This run uses the IHP SG13G2 PDK with a modified .lib file. The gates' delay, capacitance and power values were changed, so the results differ from those of the original IHP SG13G2. The other PDK files (.lef, .gds, wire RC) are unchanged.

### src/rtl/clock_set_controller.sv
// Clock-set controller: button edge detection, edit-cursor FSM, idle timeout and edit blink.
// Define CLOCK_SET_AUTOREPEAT_EN to auto-repeat a held Up/Down button while editing.
module clock_set_controller #(
    parameter int unsigned REPEAT_DELAY  = 50000000,
    parameter int unsigned REPEAT_PERIOD = 10000000,
    parameter int unsigned IDLE_TIMEOUT  = 1000000000,
    parameter int unsigned BLINK_HALF    = 25000000
) (
    input  logic       clk,
    input  logic       reset,
    input  logic       btnMode,
    input  logic       btnUp,
    input  logic       btnDown,
    input  logic       btnClear,
    output logic [2:0] cursorPos,
    output logic       up,
    output logic       down,
    output logic       clearPulse,
    output logic       editing,
    output logic       blink
);

    // State codes double as the cursor encoding so cursorPos is the state register itself.
    localparam logic [2:0] StRun      = 3'b000;
    localparam logic [2:0] StEditHour = 3'b100;
    localparam logic [2:0] StEditMin  = 3'b010;
    localparam logic [2:0] StEditSec  = 3'b001;

    localparam int unsigned IdleW  = (IDLE_TIMEOUT > 1) ? $clog2(IDLE_TIMEOUT) : 1;
    localparam int unsigned BlinkW = (BLINK_HALF > 1) ? $clog2(BLINK_HALF) : 1;
    localparam logic [IdleW-1:0]  IdleLast  = IdleW'(IDLE_TIMEOUT - 1);
    localparam logic [BlinkW-1:0] BlinkLast = BlinkW'(BLINK_HALF - 1);

    logic [2:0]        state_q, state_d, mode_next;
    logic              mode_prev_q, up_prev_q, down_prev_q, clear_prev_q;
    logic              up_q, up_d, down_q, down_d, clear_q, clear_d;
    logic [IdleW-1:0]  idle_q, idle_d;
    logic [BlinkW-1:0] blink_cnt_q, blink_cnt_d;
    logic              blink_q, blink_d;

    logic mode_edge, up_edge, down_edge, clear_edge, any_edge;
    logic in_edit, cmd_ok, step_up, step_dn;
    logic rep_fire, rep_up, rep_dn, activity;

    assign mode_edge  = btnMode & ~mode_prev_q;
    assign up_edge    = btnUp & ~up_prev_q;
    assign down_edge  = btnDown & ~down_prev_q;
    assign clear_edge = btnClear & ~clear_prev_q;
    assign any_edge   = mode_edge | up_edge | down_edge | clear_edge;

    assign in_edit = (state_q != StRun);
    // Up/Down act only in edit and yield to Clear and Mode edges in the same cycle.
    assign cmd_ok  = in_edit & ~clear_edge & ~mode_edge;
    assign step_up = cmd_ok & up_edge & ~btnDown;
    assign step_dn = cmd_ok & down_edge & ~btnUp;

`ifdef CLOCK_SET_AUTOREPEAT_EN
    localparam int unsigned RepMax = (REPEAT_DELAY > REPEAT_PERIOD) ? REPEAT_DELAY : REPEAT_PERIOD;
    localparam int unsigned RepW   = (RepMax > 1) ? $clog2(RepMax) : 1;
    localparam logic [RepW-1:0] RepDelayLast  = RepW'(REPEAT_DELAY - 1);
    localparam logic [RepW-1:0] RepPeriodLast = RepW'(REPEAT_PERIOD - 1);

    logic [RepW-1:0] rep_cnt_q, rep_cnt_d, rep_last;
    logic            rep_active_q, rep_active_d, rep_period_q, rep_period_d;
    logic            rep_hold;

    assign rep_hold = cmd_ok & (btnUp ^ btnDown);
    assign rep_last = rep_period_q ? RepPeriodLast : RepDelayLast;

    // Armed only by a pulse-producing press; any break in a lone hold disarms until re-press.
    always_comb begin
        rep_cnt_d    = rep_cnt_q;
        rep_active_d = rep_active_q;
        rep_period_d = rep_period_q;
        rep_fire     = 1'b0;
        if (step_up || step_dn) begin
            rep_active_d = 1'b1;
            rep_period_d = 1'b0;
            rep_cnt_d    = '0;
        end else if (rep_active_q && rep_hold) begin
            if (rep_cnt_q == rep_last) begin
                rep_fire     = 1'b1;
                rep_period_d = 1'b1;
                rep_cnt_d    = '0;
            end else begin
                rep_cnt_d = rep_cnt_q + 1'b1;
            end
        end else begin
            rep_active_d = 1'b0;
            rep_period_d = 1'b0;
            rep_cnt_d    = '0;
        end
    end

    always_ff @(posedge clk or posedge reset) begin
        if (reset) begin
            rep_cnt_q    <= '0;
            rep_active_q <= 1'b0;
            rep_period_q <= 1'b0;
        end else begin
            rep_cnt_q    <= rep_cnt_d;
            rep_active_q <= rep_active_d;
            rep_period_q <= rep_period_d;
        end
    end
`else
    assign rep_fire = 1'b0;
`endif

    assign rep_up   = rep_fire & btnUp;
    assign rep_dn   = rep_fire & btnDown;
    assign activity = any_edge | rep_fire;

    always_comb begin
        case (state_q)
            StRun:      mode_next = StEditHour;
            StEditHour: mode_next = StEditMin;
            StEditMin:  mode_next = StEditSec;
            default:    mode_next = StRun;
        endcase
    end

    always_comb begin
        state_d = state_q;
        if (clear_edge) begin
            state_d = StRun;
        end else if (mode_edge) begin
            state_d = mode_next;
        end else if (in_edit && !activity && idle_q == IdleLast) begin
            state_d = StRun;
        end
    end

    always_comb begin
        if (state_d == StRun || activity) begin
            idle_d = '0;
        end else begin
            idle_d = idle_q + 1'b1;
        end
    end

    // Blink restarts high on every entry into an edit field, including field-to-field steps.
    always_comb begin
        blink_d     = blink_q;
        blink_cnt_d = blink_cnt_q;
        if (state_d == StRun || state_d != state_q) begin
            blink_d     = 1'b1;
            blink_cnt_d = '0;
        end else if (blink_cnt_q == BlinkLast) begin
            blink_d     = ~blink_q;
            blink_cnt_d = '0;
        end else begin
            blink_cnt_d = blink_cnt_q + 1'b1;
        end
    end

    assign up_d    = step_up | rep_up;
    assign down_d  = step_dn | rep_dn;
    assign clear_d = clear_edge;

    always_ff @(posedge clk or posedge reset) begin
        if (reset) begin
            state_q      <= StRun;
            mode_prev_q  <= 1'b0;
            up_prev_q    <= 1'b0;
            down_prev_q  <= 1'b0;
            clear_prev_q <= 1'b0;
            up_q         <= 1'b0;
            down_q       <= 1'b0;
            clear_q      <= 1'b0;
            idle_q       <= '0;
            blink_cnt_q  <= '0;
            blink_q      <= 1'b1;
        end else begin
            state_q      <= state_d;
            mode_prev_q  <= btnMode;
            up_prev_q    <= btnUp;
            down_prev_q  <= btnDown;
            clear_prev_q <= btnClear;
            up_q         <= up_d;
            down_q       <= down_d;
            clear_q      <= clear_d;
            idle_q       <= idle_d;
            blink_cnt_q  <= blink_cnt_d;
            blink_q      <= blink_d;
        end
    end

    assign cursorPos  = state_q;
    assign editing    = (state_q != StRun);
    assign up         = up_q;
    assign down       = down_q;
    assign clearPulse = clear_q;
    assign blink      = blink_q;

endmodule
### config.mk
export PLATFORM = ihp-sg13g2
export DESIGN_NAME = clock_set_controller
export DESIGN_NICKNAME = d
export VERILOG_FILES = /design/src/rtl/clock_set_controller.sv
export SDC_FILE = /design/constraint.sdc
export NUM_CORES = 1
export LEC_CHECK = 0
export ABC_AREA = 1
export BUFFER_PORTS_ARGS = -buffer_cell sg13g2_buf_2
export CAP_MARGIN = 20
export CORE_UTILIZATION = 50
export DETAILED_ROUTE_END_ITERATION = 7
export LIB_FILES = /design/modified/sg13g2_stdcell_typ_1p20V_25C.lib
export PLACE_DENSITY = 0.72
export SLEW_MARGIN = 15
export SYNTH_ARGS = -nofsm -noshare
export SYNTH_HDL_FRONTEND = slang
export SYNTH_SLANG_ARGS = --single-unit
### constraint.sdc
create_clock -name clk -period 2.4 [get_ports clk]
set_input_delay 0.12 -clock clk [delete_from_list [all_inputs] [get_ports clk]]
set_output_delay 0.12 -clock clk [all_outputs]
set_load 0.01 [all_outputs]
### ihp-sg13g2_excerpts/config.mk
# Excerpt of ihp-sg13g2/config.mk
# The design's config.mk overrides what is set with ?=.
export DONT_USE_CELLS += \
sg13g2_lgcp_1 \
sg13g2_sighold \
sg13g2_slgcp_1 \
sg13g2_dfrbp_2
export IO_PLACER_V ?= Metal2
export IO_PLACER_H ?= Metal3
export CORE_MARGIN ?= 17.5
export PLACE_DENSITY ?= 0.65
export MIN_ROUTING_LAYER    ?= Metal2
export MAX_ROUTING_LAYER    ?= Metal5
### ihp-sg13g2_excerpts/tech.lef
# Excerpt of ihp-sg13g2/lef/sg13g2_tech.lef
LAYER Metal1
  TYPE ROUTING ;
  DIRECTION HORIZONTAL ;
  PITCH 0.42 ;
  WIDTH 0.16 ;
END Metal1
LAYER Metal2
  TYPE ROUTING ;
  DIRECTION VERTICAL ;
  PITCH 0.48 ;
  WIDTH 0.20 ;
END Metal2
LAYER Metal3
  TYPE ROUTING ;
  DIRECTION HORIZONTAL ;
  PITCH 0.42 ;
  WIDTH 0.20 ;
END Metal3
LAYER Metal4
  TYPE ROUTING ;
  DIRECTION VERTICAL ;
  PITCH 0.48 ;
  WIDTH 0.20 ;
END Metal4
LAYER Metal5
  TYPE ROUTING ;
  DIRECTION HORIZONTAL ;
  PITCH 0.42 ;
  WIDTH 0.20 ;
END Metal5
# Excerpt of ihp-sg13g2/lef/sg13g2_stdcell.lef
SITE CoreSite
  CLASS CORE ;
  SIZE 0.48 BY 3.78 ;
END CoreSite
### ihp-sg13g2_excerpts/setRC.tcl
# Excerpt of ihp-sg13g2/setRC.tcl
# kohm/um and pF/um, for estimates until the routed wires are extracted.
set_layer_rc -layer Metal2 -resistance 2.53519E-03 -capacitance 1.69121E-04
set_layer_rc -layer Metal3 -resistance 1.54329E-03 -capacitance 1.82832E-04
set_layer_rc -layer Metal4 -resistance 6.31424E-04 -capacitance 1.66454E-04
set_layer_rc -layer Metal5 -resistance 6.84051E-04 -capacitance 8.57431E-05
set_wire_rc -signal -resistance 2.07259E-03 -capacitance 1.73072E-04
set_wire_rc -clock -resistance 2.48603E-03 -capacitance 1.44812E-04
### ihp-sg13g2_excerpts/modified/cells.lib
/* modified .lib (not the original values) */
/* An excerpt, not the whole library; the values are the modified ones that the flow read. It holds,
   for a selection of cell families, the type with the most total area after synthesis of run 1.
   Some cells of the worst setup path after layout of run 1 are included. Some of that path's arcs
   have their delay table, with only the index points near the path's slews and loads. Further
   tables are examples, with their first few index points only. Everything else is left out. */
/* /design/modified/sg13g2_stdcell_typ_1p20V_25C.lib (modified) */
library (sg13g2_stdcell_typ_1p20V_25C) {
  delay_model : table_lookup;
  capacitive_load_unit (1,pf);
  leakage_power_unit : "1pW";
  time_unit : "1ns";
  voltage_unit : "1V";
  input_threshold_pct_fall : 50;
  input_threshold_pct_rise : 50;
  nom_voltage : 1.2;
  output_threshold_pct_fall : 50;
  output_threshold_pct_rise : 50;
  slew_lower_threshold_pct_fall : 20;
  slew_lower_threshold_pct_rise : 20;
  slew_upper_threshold_pct_fall : 80;
  slew_upper_threshold_pct_rise : 80;
  power_lut_template (POWER_7x7ds1) {
    variable_1 : input_transition_time;
    variable_2 : total_output_net_capacitance;
  }
  lu_table_template (TIMING_DELAY_7x7ds1) {
    variable_1 : input_net_transition;
    variable_2 : total_output_net_capacitance;
  }
  power_lut_template (passive_POWER_7x1ds1) {
    variable_1 : input_transition_time;
  }
  cell (sg13g2_a21oi_1) {
    area : 9.072;
    cell_leakage_power : 125.925;
    pin (Y) {
      direction : "output";
      function : "!((A1*A2)+B1)";
      max_capacitance : 0.3;
      timing () {
        related_pin : "A1";
        timing_sense : negative_unate;
        timing_type : combinational;
        cell_rise (TIMING_DELAY_7x7ds1) {
          index_1 ("0.0186, 0.0966, 0.174");
          index_2 ("0.001, 0.0234, 0.039");
          values ( \
            "0.0961659, 0.366341, 0.550909", \
            "0.148928, 0.432882, 0.618319", \
            "0.17781, 0.488827, 0.676623" \
          );
        }
      }
    }
    pin (A1) {
      direction : "input";
      capacitance : 0.0030742;
      rise_capacitance : 0.00304564;
      fall_capacitance : 0.00310276;
    }
    pin (A2) {
      direction : "input";
      capacitance : 0.00311048;
      rise_capacitance : 0.00315774;
      fall_capacitance : 0.00306322;
    }
    pin (B1) {
      direction : "input";
      capacitance : 0.00293586;
      rise_capacitance : 0.00300778;
      fall_capacitance : 0.00286395;
    }
  }
  cell (sg13g2_and2_1) {
    area : 9.072;
    cell_leakage_power : 123.849;
    pin (X) {
      direction : "output";
      function : "(A*B)";
      max_capacitance : 0.3;
      timing () {
        related_pin : "A";
        timing_sense : positive_unate;
        timing_type : combinational;
        cell_rise (TIMING_DELAY_7x7ds1) {
          index_1 ("0.0186, 0.0966");
          index_2 ("0.001, 0.0234");
          values ( \
            "0.137236, 0.27962", \
            "0.203869, 0.348267" \
          );
        }
      }
    }
    pin (A) {
      direction : "input";
      capacitance : 0.00177979;
      rise_capacitance : 0.00178106;
      fall_capacitance : 0.00177852;
    }
    pin (B) {
      direction : "input";
      capacitance : 0.00177528;
      rise_capacitance : 0.00181265;
      fall_capacitance : 0.00173792;
    }
  }
  cell (sg13g2_buf_1) {
    area : 7.2576;
    cell_leakage_power : 120.246;
    pin (X) {
      direction : "output";
      function : "A";
      max_capacitance : 0.3;
    }
    pin (A) {
      direction : "input";
      capacitance : 0.00185598;
      rise_capacitance : 0.00188004;
      fall_capacitance : 0.00183192;
    }
  }
  cell (sg13g2_buf_2) {
    area : 9.072;
    pin (X) {
      direction : "output";
      function : "A";
      max_capacitance : 0.6;
      timing () {
        related_pin : "A";
        timing_sense : positive_unate;
        timing_type : combinational;
        cell_fall (TIMING_DELAY_7x7ds1) {
          index_1 ("0.0186, 0.0966, 0.174");
          index_2 ("0.001, 0.0468");
          values ( \
            "0.0842458, 0.169144", \
            "0.134314, 0.221006", \
            "0.167231, 0.256552" \
          );
        }
      }
    }
    pin (A) {
      direction : "input";
      capacitance : 0.00214779;
      rise_capacitance : 0.00218366;
      fall_capacitance : 0.00211193;
    }
  }
  cell (sg13g2_dfrbpq_1) {
    area : 48.9888;
    cell_leakage_power : 505.411;
    pin (Q) {
      direction : "output";
      function : "IQ";
      max_capacitance : 0.3;
      timing () {
        related_pin : "CLK";
        timing_sense : non_unate;
        timing_type : rising_edge;
        cell_rise (TIMING_DELAY_7x7ds1) {
          index_1 ("0.0186, 0.0966");
          index_2 ("0.001, 0.0234, 0.039");
          values ( \
            "0.31575, 0.447543, 0.535041", \
            "0.391644, 0.524598, 0.612331" \
          );
        }
      }
    }
    pin (CLK) {
      direction : "input";
      capacitance : 0.00232653;
      rise_capacitance : 0.00249425;
      fall_capacitance : 0.00213085;
      internal_power () {
        rise_power (passive_POWER_7x1ds1) {
          index_1 ("0.0186, 0.0966, 0.174");
          values ( \
            "0.0119305, 0.0115133, 0.0115419" \
          );
        }
      }
    }
    pin (D) {
      direction : "input";
      capacitance : 0.00119248;
      rise_capacitance : 0.00118401;
      fall_capacitance : 0.00120096;
    }
    pin (RESET_B) {
      direction : "input";
      capacitance : 0.00427279;
      rise_capacitance : 0.00428114;
      fall_capacitance : 0.00426584;
    }
    ff (IQ,IQN) {
      clear : "RESET_B'";
      clocked_on : "CLK";
      next_state : "D";
    }
  }
  cell (sg13g2_inv_1) {
    area : 5.4432;
    cell_leakage_power : 68.6735;
    pin (Y) {
      direction : "output";
      function : "!(A)";
      max_capacitance : 0.3;
      internal_power () {
        related_pin : "A";
        rise_power (POWER_7x7ds1) {
          index_1 ("0.0186, 0.0966");
          index_2 ("0.001, 0.0234");
          values ( \
            "0.00192833, 0.00247971", \
            "0.00192776, 0.00217278" \
          );
        }
      }
    }
    pin (A) {
      direction : "input";
      capacitance : 0.00243733;
      rise_capacitance : 0.00248132;
      fall_capacitance : 0.00239335;
    }
  }
  cell (sg13g2_inv_2) {
    area : 7.2576;
    pin (Y) {
      direction : "output";
      function : "!(A)";
      max_capacitance : 0.6;
      timing () {
        related_pin : "A";
        timing_sense : negative_unate;
        timing_type : combinational;
        cell_rise (TIMING_DELAY_7x7ds1) {
          index_1 ("0.0186, 0.0966, 0.174");
          index_2 ("0.001, 0.0468, 0.078");
          values ( \
            "0.0257498, 0.121395, 0.183671", \
            "0.0484754, 0.182471, 0.247244", \
            "0.0595102, 0.230551, 0.303097" \
          );
        }
      }
    }
    pin (A) {
      direction : "input";
      capacitance : 0.00482365;
      rise_capacitance : 0.00490994;
      fall_capacitance : 0.00473735;
    }
  }
  cell (sg13g2_nand2_1) {
    area : 7.2576;
    cell_leakage_power : 100.745;
    pin (Y) {
      direction : "output";
      function : "!(A*B)";
      max_capacitance : 0.3;
      timing () {
        related_pin : "A";
        timing_sense : negative_unate;
        timing_type : combinational;
        cell_rise (TIMING_DELAY_7x7ds1) {
          index_1 ("0.0966, 0.174");
          index_2 ("0.001, 0.0234");
          values ( \
            "0.0568173, 0.168367", \
            "0.0704331, 0.2123" \
          );
        }
      }
    }
    pin (A) {
      direction : "input";
      capacitance : 0.00202015;
      rise_capacitance : 0.00204935;
      fall_capacitance : 0.00199095;
    }
    pin (B) {
      direction : "input";
      capacitance : 0.00208468;
      rise_capacitance : 0.00216722;
      fall_capacitance : 0.00200214;
    }
  }
  cell (sg13g2_nor3_1) {
    area : 9.072;
    cell_leakage_power : 106.494;
    pin (Y) {
      direction : "output";
      function : "!(A+B+C)";
      max_capacitance : 0.3;
      internal_power () {
        related_pin : "C";
        rise_power (POWER_7x7ds1) {
          index_1 ("0.0186, 0.0966, 0.174");
          index_2 ("0.001, 0.0234");
          values ( \
            "0.00440665, 0.00489138", \
            "0.00420639, 0.00457313", \
            "0.00438109, 0.0044904" \
          );
        }
      }
    }
    pin (A) {
      direction : "input";
      capacitance : 0.00313142;
      rise_capacitance : 0.00308894;
      fall_capacitance : 0.00317389;
    }
    pin (B) {
      direction : "input";
      capacitance : 0.00314315;
      rise_capacitance : 0.00313316;
      fall_capacitance : 0.00315316;
    }
    pin (C) {
      direction : "input";
      capacitance : 0.00301471;
      rise_capacitance : 0.00309523;
      fall_capacitance : 0.00293419;
    }
  }
  cell (sg13g2_nor3_2) {
    area : 16.3296;
    pin (Y) {
      direction : "output";
      function : "!(A+B+C)";
      max_capacitance : 0.6;
      timing () {
        related_pin : "C";
        timing_sense : negative_unate;
        timing_type : combinational;
        cell_rise (TIMING_DELAY_7x7ds1) {
          index_1 ("0.0186, 0.0966");
          index_2 ("0.001, 0.0468, 0.078");
          values ( \
            "0.0518536, 0.283949, 0.43765", \
            "0.0778707, 0.31678, 0.471284" \
          );
        }
      }
    }
    pin (A) {
      direction : "input";
      capacitance : 0.00599008;
      rise_capacitance : 0.00592167;
      fall_capacitance : 0.00605849;
    }
    pin (B) {
      direction : "input";
      capacitance : 0.00598187;
      rise_capacitance : 0.00598016;
      fall_capacitance : 0.00598358;
    }
    pin (C) {
      direction : "input";
      capacitance : 0.00579472;
      rise_capacitance : 0.00597288;
      fall_capacitance : 0.00561656;
    }
  }
  cell (sg13g2_o21ai_1) {
    area : 9.072;
    cell_leakage_power : 129.173;
    pin (Y) {
      direction : "output";
      function : "!((A1+A2)*B1)";
      max_capacitance : 0.3;
      timing () {
        related_pin : "A1";
        timing_sense : negative_unate;
        timing_type : combinational;
        cell_fall (TIMING_DELAY_7x7ds1) {
          index_1 ("0.0186, 0.0966");
          index_2 ("0.001, 0.0234");
          values ( \
            "0.0880511, 0.26863", \
            "0.139103, 0.335454" \
          );
        }
      }
    }
    pin (A1) {
      direction : "input";
      capacitance : 0.0023938;
      rise_capacitance : 0.00245957;
      fall_capacitance : 0.00232803;
    }
    pin (A2) {
      direction : "input";
      capacitance : 0.00237183;
      rise_capacitance : 0.00250455;
      fall_capacitance : 0.0022391;
    }
    pin (B1) {
      direction : "input";
      capacitance : 0.00227884;
      rise_capacitance : 0.00234273;
      fall_capacitance : 0.00221494;
    }
  }
  cell (sg13g2_xnor2_1) {
    area : 14.5152;
    cell_leakage_power : 169.447;
    pin (Y) {
      direction : "output";
      function : "!(A^B)";
      max_capacitance : 0.3;
      timing () {
        related_pin : "A";
        timing_sense : non_unate;
        timing_type : combinational;
        cell_rise (TIMING_DELAY_7x7ds1) {
          index_1 ("0.0186, 0.0966, 0.174");
          index_2 ("0.001, 0.0234, 0.039");
          values ( \
            "0.0875777, 0.300128, 0.444919", \
            "0.13192, 0.351919, 0.497295", \
            "0.159466, 0.396651, 0.543283" \
          );
        }
      }
    }
    pin (A) {
      direction : "input";
      capacitance : 0.00466609;
      rise_capacitance : 0.00469363;
      fall_capacitance : 0.00463854;
    }
    pin (B) {
      direction : "input";
      capacitance : 0.0042233;
      rise_capacitance : 0.00424098;
      fall_capacitance : 0.00420562;
    }
  }
}
The following results are with the modified .lib, not the original.
# Word-level counts from Yosys, hierarchy flattened
# Cells that the tools add are included.
# word_totals
ff_bits	66
input_bits	6
out_inout_bits	8
word_cells	58
# op_classes
addsub	2
n_eq_ne	5
muxes	9
bitwise_logic	22
n_reduce_logical	9
# ops
operator	count
2-to-1 mux 25 bit	2
adder 30 x 1 -> 30 bit (second input constant)	1
equality test 30 bit (second input constant)	1
2-to-1 mux 30 bit	1
adder 25 x 1 -> 25 bit (second input constant)	1
equality test 25 bit (second input constant)	1
bitwise AND 1 bit	10
2-to-1 mux 3 bit	3
inverter 1 bit	9
one-hot mux 3 bit (3 select lines)	1
zero test 3 bit	2
equality test 3 x 2 -> 1 bit (second input constant)	1
equality test 3 bit (second input constant)	1
!= test 3 bit	1
OR 1 bit	3
nonzero test 3 bit	1
logical AND 1 bit	2
logical OR 1 bit	2
2-to-1 mux 1 bit	2
nonzero test 2 bit	1
zero test 1 bit	1

# Logic depth before layout (Yosys ltp)
# Gate-level depths: netlist of run 1.
# logic_depth
depth_word	14
mapped_depth	17
mapped_depth_nobuf	17

# Least setup slack after synthesis of run 1
# Ideal clock, no wire load.
# synth_path
path_kind	reg-to-reg
from	register idle_q[0]
to	register idle_q[29]
setup_time_ns	0.245
t_arrival_ns	2.359
required_ns	2.155
path_slack_ns	-0.204
path_stages_with_launch	14
path_buffers	0
synth_period_minus_slack_ns	2.604
cell_sequence	dfrbpq_1 nand2_2 nor3_2 nand4_1 nor3_2 nand4_1 nor3_2 nand4_1 nor3_2 nand4_1 nor3_2 nand2_2 nand2b_2 nor2b_2
# synth_between
elab_chain_len	8
word_cells_on_any_way	9
cone_classes	1 x add/sub; 1 x eq/ne; 4 x mux; 3 x reduce/logical
# synth_rtl
element	line_no	source
start, declared	37	logic [IdleW-1:0] idle_q, idle_d;
start signal, assigned	183	idle_q <= idle_d;
equality test 30 bit	129	end else if (in_edit && !activity && idle_q == IdleLast) begin
logical AND 1 bit	129	
2-to-1 mux 3 bit	129	
2-to-1 mux 3 bit	127	end else if (mode_edge) begin
2-to-1 mux 3 bit	125	if (clear_edge) begin
zero test 3 bit	135	if (state_d == StRun || activity) begin
logical OR 1 bit	135	
2-to-1 mux 30 bit (*)	135	
via idle_d[29]	37	
# Mark *: on every way through the listed nets, which the timed path passes. The rest lies on a longest branch.
# A chain may end at the register's enable or synchronous reset.

# Worst setup path in the final report of run 1
# layout_path
from	register idle_q[1]
to	register blink_cnt_q[19]
# layout_between
elab_chain_len	8
word_cells_on_any_way	9
cone_classes	2 x eq/ne; 4 x mux; 3 x reduce/logical
# layout_rtl
element	line_no	source
equality test 30 bit (*)	129	
logical AND 1 bit (*)	129	
2-to-1 mux 3 bit (*)	129	
2-to-1 mux 3 bit (*)	127	
2-to-1 mux 3 bit (*)	125	
!= test 3 bit / zero test 3 bit (equally long branches)	146	if (state_d == StRun || state_d != state_q) begin
logical OR 1 bit (*)	146	
2-to-1 mux 25 bit (*)	146	
via blink_cnt_d[19]	38	logic [BlinkW-1:0] blink_cnt_q, blink_cnt_d;
end signal, assigned	184	blink_cnt_q <= blink_cnt_d;
end, declared	38	
# Marks and branches as above.

# The excerpt's cells in the synthesized netlist of run 1
# synth_cell_usage
cell	count	area_um2
dfrbpq_1	66	3233.3
nor3_1	61	553.4
inv_1	66	359.3
nand2_1	32	232.2
nor3_2	6	98.0
o21ai_1	5	45.4
a21oi_1	4	36.3
buf_1	4	29.0
xnor2_1	2	29.0
and2_1	1	9.1
other types (12)	108	927.2
all cells	355	5552.1

# Cell delays on the worst setup path of the routed design of run 1
# Loads are pin plus wire capacitance. Wire resistance can move a delay away from a plain table lookup.
# layout_launch
path_kind	reg-to-reg
launch_clk_at_ns	0.4402
# layout_path_arcs
cell	arc	edges	input_wire_delay_ns	in_slew_ns	fanout	load_cap_pF	cell_delay_ns	t_out_ns
dfrbpq_1	CLK to Q	rise to rise	0.0000	0.0447	2	0.0068	0.3750	0.8153
nand2_2	B to Y	rise to fall	0.0000	0.0764	2	0.0092	0.0921	0.9074
nor3_2	C to Y	fall to rise	0.0001	0.0624	2	0.0078	0.1015	1.0090
nand4_1	A to Y	rise to fall	0.0001	0.0993	2	0.0077	0.1812	1.1903
buf_1	A to X	fall to fall	0.0001	0.1618	1	0.0074	0.1641	1.3545
inv_2	A to Y	fall to rise	0.0001	0.0501	2	0.0080	0.0520	1.4065
nand2_2	A to Y	rise to fall	0.0001	0.0412	2	0.0157	0.0882	1.4948
nor4_2	D to Y	fall to rise	0.0003	0.0886	2	0.0097	0.1533	1.6485
buf_2	A to X	rise to rise	0.0001	0.1685	2	0.0084	0.1763	1.8249
o21ai_1	A1 to Y	rise to fall	0.0001	0.0483	1	0.0052	0.1426	1.9676
nand2_1	A to Y	fall to rise	0.0001	0.0980	2	0.0117	0.1105	2.0782
o21ai_1	A2 to Y	rise to fall	0.0002	0.1023	1	0.0070	0.1754	2.2537
nor2_2	B to Y	fall to rise	0.0001	0.1251	2	0.0149	0.1234	2.3771
nand2b_1	B to Y	rise to fall	0.0002	0.1036	2	0.0122	0.1515	2.5288
buf_2	A to X	fall to fall	0.0001	0.1147	1	0.0090	0.1572	2.6861
buf_8	A to X	fall to fall	0.0001	0.0410	4	0.0304	0.1160	2.8023
nor3_2	A to Y	fall to rise	0.0002	0.0372	1	0.0023	0.0916	2.8941
# layout_capture
t_arrival_ns	2.8941
required_ns	2.5920
path_slack_ns	-0.3021

The following results are with the modified .lib, not the original.
==> run metrics, run 1 <==
vias 2780; Critical Path Max Stage Delay 0.38 ns; Die Height 140.4 um; Psw 0.4096 mW; PortBufs 13; pins over their fanout limit 1; Power Total 2.963 mW; register area share after synthesis 58.24%; mean number of vias per cell 5.527; MaxCap Viol Count 0; Largest delay share family, worst path simple AND/OR/NAND/NOR gates; Synth Flop Type dfrbpq_1; Worst Path Buf+Inv 5; Syn Nets 361; 1st-iter DRT viols 142; Worst-Skew Late Latency 0.45 ns; final number of setup-violating endpoints 56; CP max FO 4; Synth cell types 22; Worst Setup End Kind flip-flop; Clk pwr share 34.5%; Setup TNS -8.731 ns; Seq pwr share 55.1%; DR WL/cell 20.14 um; Mapped Area 5552 um2; critical path data arrival time 2.89 ns; Worst setup SP type flip-flop; worst setup margin -0.3021 ns; Clock Skew 0.008457 ns; ratio of cells with drive above 1 in the final layout 28.83%; area of the core 10680 um2; htree depth 4; Placed Area 6296 um2; Die W 140.4 um; minimum clock period after layout 2.702 ns; Routed Antenna Nets 0; # IOs 14; post-synth top area cell dfrbpq_1; failing checks max-fanout violations, negative setup slack; root buf cell buf_4; Starting Density 51.99%; Area contributors post-synth dfrbpq_1 (58%), nor3_1 (10%), nor2_1 (9.0%); Reg clk slew, reported paths 0.05 ns; required time worst endpoint 2.59 ns; max frequency 370.1 MHz; n_diodes 0; Fin. Hold Viols 0; combinational share of power 10.4%; GR Util All Layers 6.911%; final WL 10130 um; largest net degree at the start of global routing 17; area grow syn2layout 38.56%; Tapcell Cnt 0; CP cell instances nand2_2 > nor3_2 > nand4_1 > buf_1 > inv_2 > nand2_2 > nor4_2 > buf_2 > o21ai_1 > nand2_1 > o21ai_1 > nor2_2 > nand2b_1 > buf_2 > buf_8 > nor3_2; Slew Limit Fails 0; post-synth top area share 58.24%; YS warnings 1; vias in the first global route 2783; post-DP HPWL 6402 um; Commonest cells post-synth nor2_1 (69), dfrbpq_1 (66), inv_1 (66); first-pass GRT wire length 15670 um; smallest hold slack 0.2882 ns; Slew @ Worst Pin 0.2818 ns; register bit count reported by yosys 66; Pleak 320.4 nW; status complete, but fails checks; Syn Inst Count 355; Max clock buf depth 2; Crit Path Class flip-flop to flip-flop; period utilization 112.6%; top-count cell post-synth nor2_1; Sw Share 13.82%; DRC 0; antenna violations before repair 0; area of the die 19710 um2; synthesized area per cell 15.64 um2; routability congestion estimate 0.4355; RSZ-0062 raised after global routing true; Pre-antenna DRT Iters 4; Final nets 497; maximum vdd drop 6.923 mV; CTS tree done; CTS Buf Count 17; Slew HR 88.76%; Pwr per Cell Area 385.1 nW/um2; Internal Power 2.553 mW; Finished Cell Area 7693 um2; worst min path class input port to async pin; Rows 27; slowest CP cell dfrbpq_1; grt ovf 0; Sink Count 66
-- worst paths after layout --
| check | endpoint | startpoint | slack [ns] | cells after the start |
|---|---|---|---|---|
| max reg2reg | blink_cnt_q[19]$_DFF_PP0_ | idle_q[1]$_DFF_PP0_ | -0.30 | 16 |
| min in group clk | mode_prev_q$_DFF_PP0_ | btnMode | 0.35 | 2 |
| min reg2reg | down$_DFF_PP0_ | down_prev_q$_DFF_PP0_ | 0.57 | 2 |
| max in group asynchronous | clear_prev_q$_DFF_PP0_ | reset | 1.34 | 4 |
| min | blink$_DFFE_PP1P_ | reset | 0.29 | 2 |
| max | blink_cnt_q[19]$_DFF_PP0_ | idle_q[1]$_DFF_PP0_ | -0.30 | 16 |
-- worst register-to-register path, stage by stage (launching register included) --
cell	delay, ns
dfrbpq_1	0.38
nand2_2	0.09
nor3_2	0.10
nand4_1	0.18
buf_1	0.16
inv_2	0.05
nand2_2	0.09
nor4_2	0.15
buf_2	0.18
o21ai_1	0.14
nand2_1	0.11
o21ai_1	0.18
nor2_2	0.12
nand2b_1	0.15
buf_2	0.16
buf_8	0.12
nor3_2	0.09
-- through the flow --
stage | util (%) | setup slack (ns) | cells
finish | 72.04 | -0.3021 | 503
global route | 72.04 | -0.4907 | 503
CTS | 67.52 | -0.1399 | 495
detailed placement | 58.95 | -0.1573 | 447
global placement | 58.95 | -0.1173 | 447
floorplan | - | -0.2040 | 355
-- per-layer routing --
layer | up-vias | global-route usage (%) | wire [um]
Metal3 | 69 | 10.50 | 4038
Metal4 | 0 | 0.02367 | 394
Metal2 | 1240 | 18.01 | 5696
Metal1 | 1471 | - | -
Metal5 | - | 0 | 0
-- cell type report --
| type | count | area [um2] |
|---|---|---|
| Inverter | 66 | 390.1 |
| Clock inverter | 14 | 76.20 |
| Multi-Input combinational cell | 219 | 2377 |
| Clock buffer | 17 | 391.9 |
| Fill cell | 408 | 2987 |
| Sequential cell | 66 | 3235 |
| Timing Repair Buffer | 121 | 1223 |
-- cells by family after synthesis --
group / count (synthesis) / synth area share [%]
buffers and inverters: 70 / 6.993
AO/OA/AOI/OAI: 9 / 1.471
XOR/XNOR: 3 / 0.7843
flip-flops: 66 / 58.24
AND/OR/NAND/NOR: 207 / 32.52
-- power groups by stage --
stage | sequential [mW] | clock [mW] | combinational [mW]
after floorplan | 1.66 | 0 | 0.0800
after global placement | 1.65 | 0 | 0.139
after detailed placement | 1.66 | 0 | 0.141
after CTS | 1.63 | 1.03 | 0.203
after global routing | 1.63 | 1.09 | 0.326
final | 1.63 | 1.02 | 0.308
-- sequential cells by signal, summed over array words and instances (netlist names) --
| register | count |
|---|---|
| clearPulse | 1 |
| down_prev_q | 1 |
| down | 1 |
| idle_q | 30 |
| clear_prev_q | 1 |
| mode_prev_q | 1 |
| blink | 1 |
| up_prev_q | 1 |
| cursorPos | 3 |
| blink_cnt_q | 25 |
| up | 1 |
-- repair_timing --
action,CTS,global route
setup endpoints to repair,55,56
hold buffers,4,0
pin swaps,3,11
resized for setup,49,59
setup buffers,13,11
endpoints found under the hold margin,6,0
-- placed cells by master, fill, tap and decap left out, types with 2 or more instances in the layout --
master / instances
a21oi_1: 4
dfrbpq_1: 65
buf_1: 87
nand4_1: 8
nor3_2: 52
inv_1: 71
xnor2_1: 2
nor4_2: 4
o21ai_1: 5
nand2_1: 22
nand2_2: 15
buf_16: 5
inv_2: 7
nor2b_2: 5
buf_2: 20
nor2_2: 11
nand2b_1: 4
dlygate4sd3_1: 4
nor2_1: 58
nor3_1: 15
buf_8: 21
nor2b_1: 4
nand3_1: 5
Note: power is estimated with default switching activity, not from simulation.
==> run 2, diff against run 1 <==
--- a/config.mk
+++ b/config.mk
@@ -9,9 +9,12 @@
 export BUFFER_PORTS_ARGS = -buffer_cell sg13g2_buf_2
 export CAP_MARGIN = 20
 export CORE_UTILIZATION = 50
+export CTS_BUF_LIST = sg13g2_buf_4
 export DETAILED_ROUTE_END_ITERATION = 7
+export HOLD_SLACK_MARGIN = 0.12
 export LIB_FILES = /design/modified/sg13g2_stdcell_typ_1p20V_25C.lib
 export PLACE_DENSITY = 0.72
+export RECOVER_POWER = 100
 export SLEW_MARGIN = 15
 export SYNTH_ARGS = -nofsm -noshare
 export SYNTH_HDL_FRONTEND = slang
The following results are with the modified .lib, not the original.
==> run 2 against run 1 <==
The flow still finishes with violations (max-fanout violations, negative setup slack). Critical path depth shrank 1. Wire length shrank 0.94%. Sequential power is essentially flat. Via count grew 1.6%. Clock power shrank 39%. Design area shrank 0.71%. Sequential share of layout area grew 0.30 points. Register-to-register slack gained 0.04 ns. Power shrank 14%.
==> run metrics, run 2 (synthesis gave the netlist of run 1 again) <==
status complete, but fails checks; failing checks max-fanout violations, negative setup slack; n_diodes 0; Die Height 140.4 um; register name with the most flops idle_q; Pleak 313.7 nW; RR Endpoint blink_cnt_q[22]$_DFF_PP0_; required time worst endpoint 2.53 ns; final WL 10030 um; mean number of vias per cell 5.485; MaxCap Viol Count 0; antenna violations before repair 0; Psw 0.3603 mW; Reg clk slew, reported paths 0.06 ns; max frequency 375.7 MHz; grt ovf 0; largest net degree at the start of global routing 17; GR Util All Layers 7.291%; worst min path class input port to async pin; Sink Count 66; commonest non-fill, non-tap cell in the layout buf_1; filler instances 435; CTS Buf Count 17; flop-to-flop setup slack -0.26 ns; critical path data arrival time 2.79 ns; DRC 0; DR WL/cell 19.48 um; Pwr per Cell Area 334.1 nW/um2; Slew HR 89.05%; Slew @ Worst Pin 0.2745 ns; worst r2r path cells 15; Worst Setup End Kind flip-flop; period utilization 110.9%; area of the die 19710 um2; final number of setup-violating endpoints 56; Place WS -0.1573 ns; ratio of cells with drive above 1 in the final layout 26.80%; area of the core 10680 um2; Starting Density 51.99%; Worst setup SP type flip-flop; final non-filler cell total 515; Die W 140.4 um; Slew Limit Fails 0; Max clock buf depth 2; Tapcell Cnt 0; Internal Power 2.191 mW; placed instance count 447; area grow syn2layout 37.58%; Clock Skew 0.005834 ns; 1st-iter DRT viols 140; CP max FO 8; post-DP HPWL 6402 um; Seq pwr share 63.8%; max reg flops 30; vias in the first global route 2858; CP endpoint blink_cnt_q[22]$_DFF_PP0_; htree depth 4; worst setup margin -0.2616 ns; Rows 27; Clk pwr share 24.4%; maximum vdd drop 4.396 mV; minimum clock period after layout 2.662 ns; CP startpoint idle_q[1]$_DFF_PP0_; pins over their fanout limit 1; Crit Path Class flip-flop to flip-flop; # IOs 14; root buf cell buf_4; Routed Antenna Nets 0; combinational share of power 11.8%; PortBufs 13; RSZ-0062 raised after global routing true; Pre-antenna DRT Iters 4; first-pass GRT wire length 16520 um; Fin. Hold Viols 0; routability congestion estimate 0.4355; most frequent cells in the layout buf_1 (111), inv_1 (70), dfrbpq_1 (65); RR Startpoint idle_q[1]$_DFF_PP0_; Sw Share 14.12%; CTS tree done; Final nets 509; vias 2825; Worst-Skew Late Latency 0.38 ns
-- run 2: cell count changes in the layout (fill, tap and decap cells not counted), moves of 2 or more --
| cell | change |
|---|---|
| buf_4 | +16 |
| buf_1 | +24 |
| buf_8 | -16 |
| nor2b_2 | -2 |
| buf_2 | -12 |
| nor2_1 | -5 |
| nor2b_1 | +2 |
| nor2_2 | +5 |
-- run 2: cell type report --
class,instances,area [um2],share of cell area (%)
Clock inverter,14,76.20,0.9976
Clock buffer,17,246.8,3.230
Inverter,66,395.5,5.178
Timing Repair Buffer,133,1288,16.86
Sequential cell,66,3235,42.35
Multi-Input combinational cell,219,2397,31.38
-- run 2: power by group through the flow --
stage	clock, mW	combinational [mW]	sequential, mW
after floorplan	0	0.0800	1.66
after global placement	0	0.139	1.65
after detailed placement	0	0.141	1.66
after CTS	0.634	0.229	1.63
after global routing	0.694	0.320	1.63
final	0.623	0.301	1.63
-- run 2: routing by layer --
| layer | share of wire [%] | routed length, um | track usage, % | vias up |
|---|---|---|---|---|
| Metal5 | 0 | 0 | 0 | - |
| Metal1 | - | - | - | 1492 |
| Metal4 | 3.4 | 344 | 0.09467 | 0 |
| Metal2 | 56 | 5640 | 19.27 | 1261 |
| Metal3 | 40 | 4048 | 10.83 | 72 |
-- run 2: worst max-delay path, stage by stage (launching register included) --
cell      delay [ns]
dfrbpq_2        0.41
nand2_2         0.09
nor3_2          0.09
nand4_1         0.16
buf_1           0.15
inv_2           0.04
nand2_1         0.13
nor4_2          0.19
o21ai_1         0.20
nand2_2         0.08
xnor2_1         0.17
o21ai_1         0.17
nor2_2          0.13
nand2b_2        0.12
buf_8           0.17
nor3_2          0.10
-- run 2: worst min path at each step --
stage / from / end / slack (ns) / cells past startpoint
after floorplan: btnClear / clear_prev_q$_DFF_PP0_ / 0.19 / 0
after global placement: btnMode / mode_prev_q$_DFF_PP0_ / 0.28 / 1
after detailed placement: btnMode / mode_prev_q$_DFF_PP0_ / 0.29 / 1
after CTS: reset / blink$_DFFE_PP1P_ / 0.34 / 2
after global routing: reset / idle_q[29]$_DFF_PP0_ / 0.30 / 2
final: reset / blink_cnt_q[10]$_DFF_PP0_ / 0.34 / 2
-- run 2: metrics by stage --
step	area, um2	utilization [%]	setup TNS (ns)	hold WS, ns	power (mW)
global route	7639	71.53	-23.04	0.2985	2.640
detailed placement	6296	58.95	-6.429	0.2888	1.796
finish	7639	71.53	-10.62	0.3396	2.552
global placement	6296	58.95	-4.165	0.2829	1.793
floorplan	5630	-	-1.507	0.1851	1.741
CTS	7281	68.18	-1.657	0.3382	2.490
-- run 2: what timing repair did --
action / CTS / global route
endpoints found under the setup margin: 55 / 56
pin swaps: 3 / 10
resized for setup: 64 / 49
setup buffers: 33 / 7
hold buffers: 4 / 0
hold endpoints to repair: 7 / 0
==> run 3, diff against run 2 <==
--- a/config.mk
+++ b/config.mk
@@ -14,7 +14,6 @@
 export HOLD_SLACK_MARGIN = 0.12
 export LIB_FILES = /design/modified/sg13g2_stdcell_typ_1p20V_25C.lib
 export PLACE_DENSITY = 0.72
-export RECOVER_POWER = 100
 export SLEW_MARGIN = 15
 export SYNTH_ARGS = -nofsm -noshare
 export SYNTH_HDL_FRONTEND = slang
The following results are with the modified .lib, not the original.
==> run 3 against run 2 <==
Register-to-register slack better by 0.04 ns. Global-route usage stayed put. Clock skew hardly changed. Non-clock buffer count stayed put. The flow still finishes with violations (max-fanout violations, negative setup slack). Fmax is 1.7% higher. Final cell count stayed put. Combinational power hardly changed. Core utilization is 0.22 points higher. Die area stayed put.
==> run metrics, run 3 (synthesis gave the netlist of run 1 again) <==
status complete, but fails checks; failing checks max-fanout violations, negative setup slack; Reg clk slew, reported paths 0.06 ns; Psw 0.3606 mW; Final nets 509; placed instance count 447; Die W 140.4 um; final WL 10030 um; Max clock buf depth 2; post-DP HPWL 6402 um; final number of setup-violating endpoints 56; Clock Skew 0.005517 ns; Pre-antenna DRT Iters 4; worst setup margin -0.2166 ns; DR WL/cell 19.48 um; Routed Antenna Nets 0; most frequent cells in the layout buf_1 (100), inv_1 (70), dfrbpq_1 (65); max frequency 382.2 MHz; Slew HR 88.99%; vias 2837; Final Core Density 71.75%; Setup TNS -8.364 ns; filler instances 426; Die Height 140.4 um; GR Util All Layers 7.291%; max reg flops 30; CTS tree done; Placed Area 6296 um2; Internal Power 2.195 mW; smallest hold slack 0.3412 ns; PortBufs 13; Worst-Skew Late Latency 0.38 ns; first-pass GRT wire length 16520 um; # IOs 14; Starting Density 51.99%; commonest non-fill, non-tap cell in the layout buf_1; Power Total 2.556 mW; routability congestion estimate 0.4355; period utilization 109.0%; Sw Share 14.11%; root buf cell buf_4; CTS Buf Count 17; Worst setup SP type flip-flop; Slew Limit Fails 0; Place WS -0.1573 ns; htree depth 4; register name with the most flops idle_q; Finished Cell Area 7662 um2; Seq pwr share 63.7%; area of the core 10680 um2; vias in the first global route 2858; DRC 0; Slew @ Worst Pin 0.2760 ns; Rows 27; Pleak 314.1 nW; antenna violations before repair 0; area grow syn2layout 38.01%; largest net degree at the start of global routing 17; ratio of cells with drive above 1 in the final layout 29.13%; maximum vdd drop 4.396 mV; pins over their fanout limit 1; mean number of vias per cell 5.509; area of the die 19710 um2; Worst Setup End Kind flip-flop; Tapcell Cnt 0; n_diodes 0; Sink Count 66; Pwr per Cell Area 333.6 nW/um2; critical path data arrival time 2.75 ns; Clk pwr share 24.4%; RSZ-0062 raised after global routing true; Crit Path Class flip-flop to flip-flop; CP max FO 8; MaxCap Viol Count 0; grt ovf 0; minimum clock period after layout 2.617 ns; final non-filler cell total 515; required time worst endpoint 2.53 ns; worst min path class input port to async pin; 1st-iter DRT viols 164; Fin. Hold Viols 0; combinational share of power 11.9%
## run 3: critical path, cell delays in order, from the launching register on
cell and delay (ns):
dfrbpq_2 0.41, nand2_2 0.09, nor3_2 0.10, nand4_1 0.16, buf_1 0.15, inv_2 0.05
nand2_2 0.09, nor4_2 0.18, o21ai_1 0.20, nand2_2 0.08, xnor2_1 0.17, o21ai_1 0.17
nor2_2 0.13, nand2b_2 0.12, buf_8 0.16, nor3_2 0.10
## run 3: path summary, 6_finish.rpt
kind                                            start                        end  slack (ns)  depth (start not counted)
max in group asynchronous                       reset     clear_prev_q$_DFF_PP0_        1.30                          4
worst max register to register    idle_q[1]$_DFF_PP0_  blink_cnt_q[22]$_DFF_PP0_       -0.22                         15
min in group clk                             btnClear     clear_prev_q$_DFF_PP0_        0.41                          2
worst min-delay path                            reset       idle_q[29]$_DFF_PP0_        0.34                          2
worst max-delay path              idle_q[1]$_DFF_PP0_  blink_cnt_q[22]$_DFF_PP0_       -0.22                         15
worst min register to register  down_prev_q$_DFF_PP0_             down$_DFF_PP0_        0.57                          2
## run 3: power by group through the flow
| stage | registers (mW) | logic [mW] | clock network, mW |
|---|---|---|---|
| 2_1_floorplan | 1.66 | 0.0800 | 0 |
| 3_3_place_gp | 1.65 | 0.139 | 0 |
| 3_5_place_dp | 1.66 | 0.141 | 0 |
| 4_1_cts | 1.63 | 0.229 | 0.634 |
| 5_1_grt | 1.63 | 0.323 | 0.694 |
| 6_report | 1.63 | 0.304 | 0.623 |
## run 3: area by class of cell
type	count	area (um2)	area share, %
clock buffers	17	246.8	3.220
clock inverters	14	76.20	0.9946
inverters	66	395.5	5.162
multi-input cells	219	2400	31.33
flip-flops and latches	66	3235	42.22
repair buffers	133	1308	17.07
## run 3: what timing repair did
| item | in CTS | in global routing |
|---|---|---|
| setup buffers | 33 | 7 |
| setup endpoints to repair | 55 | 56 |
| endpoints found under the hold margin | 7 | 0 |
| pin swaps | 3 | 10 |
| hold buffers | 4 | 0 |
| resized for setup | 64 | 49 |
## run 3: per-layer routing
metal / vias to the layer above / GRT usage, % / routed length, um
Metal1: 1494 / - / -
Metal2: 1261 / 19.27 / 5549
Metal3: 82 / 10.83 / 4078
Metal4: 0 / 0.09467 / 404
Metal5: - / 0 / 0
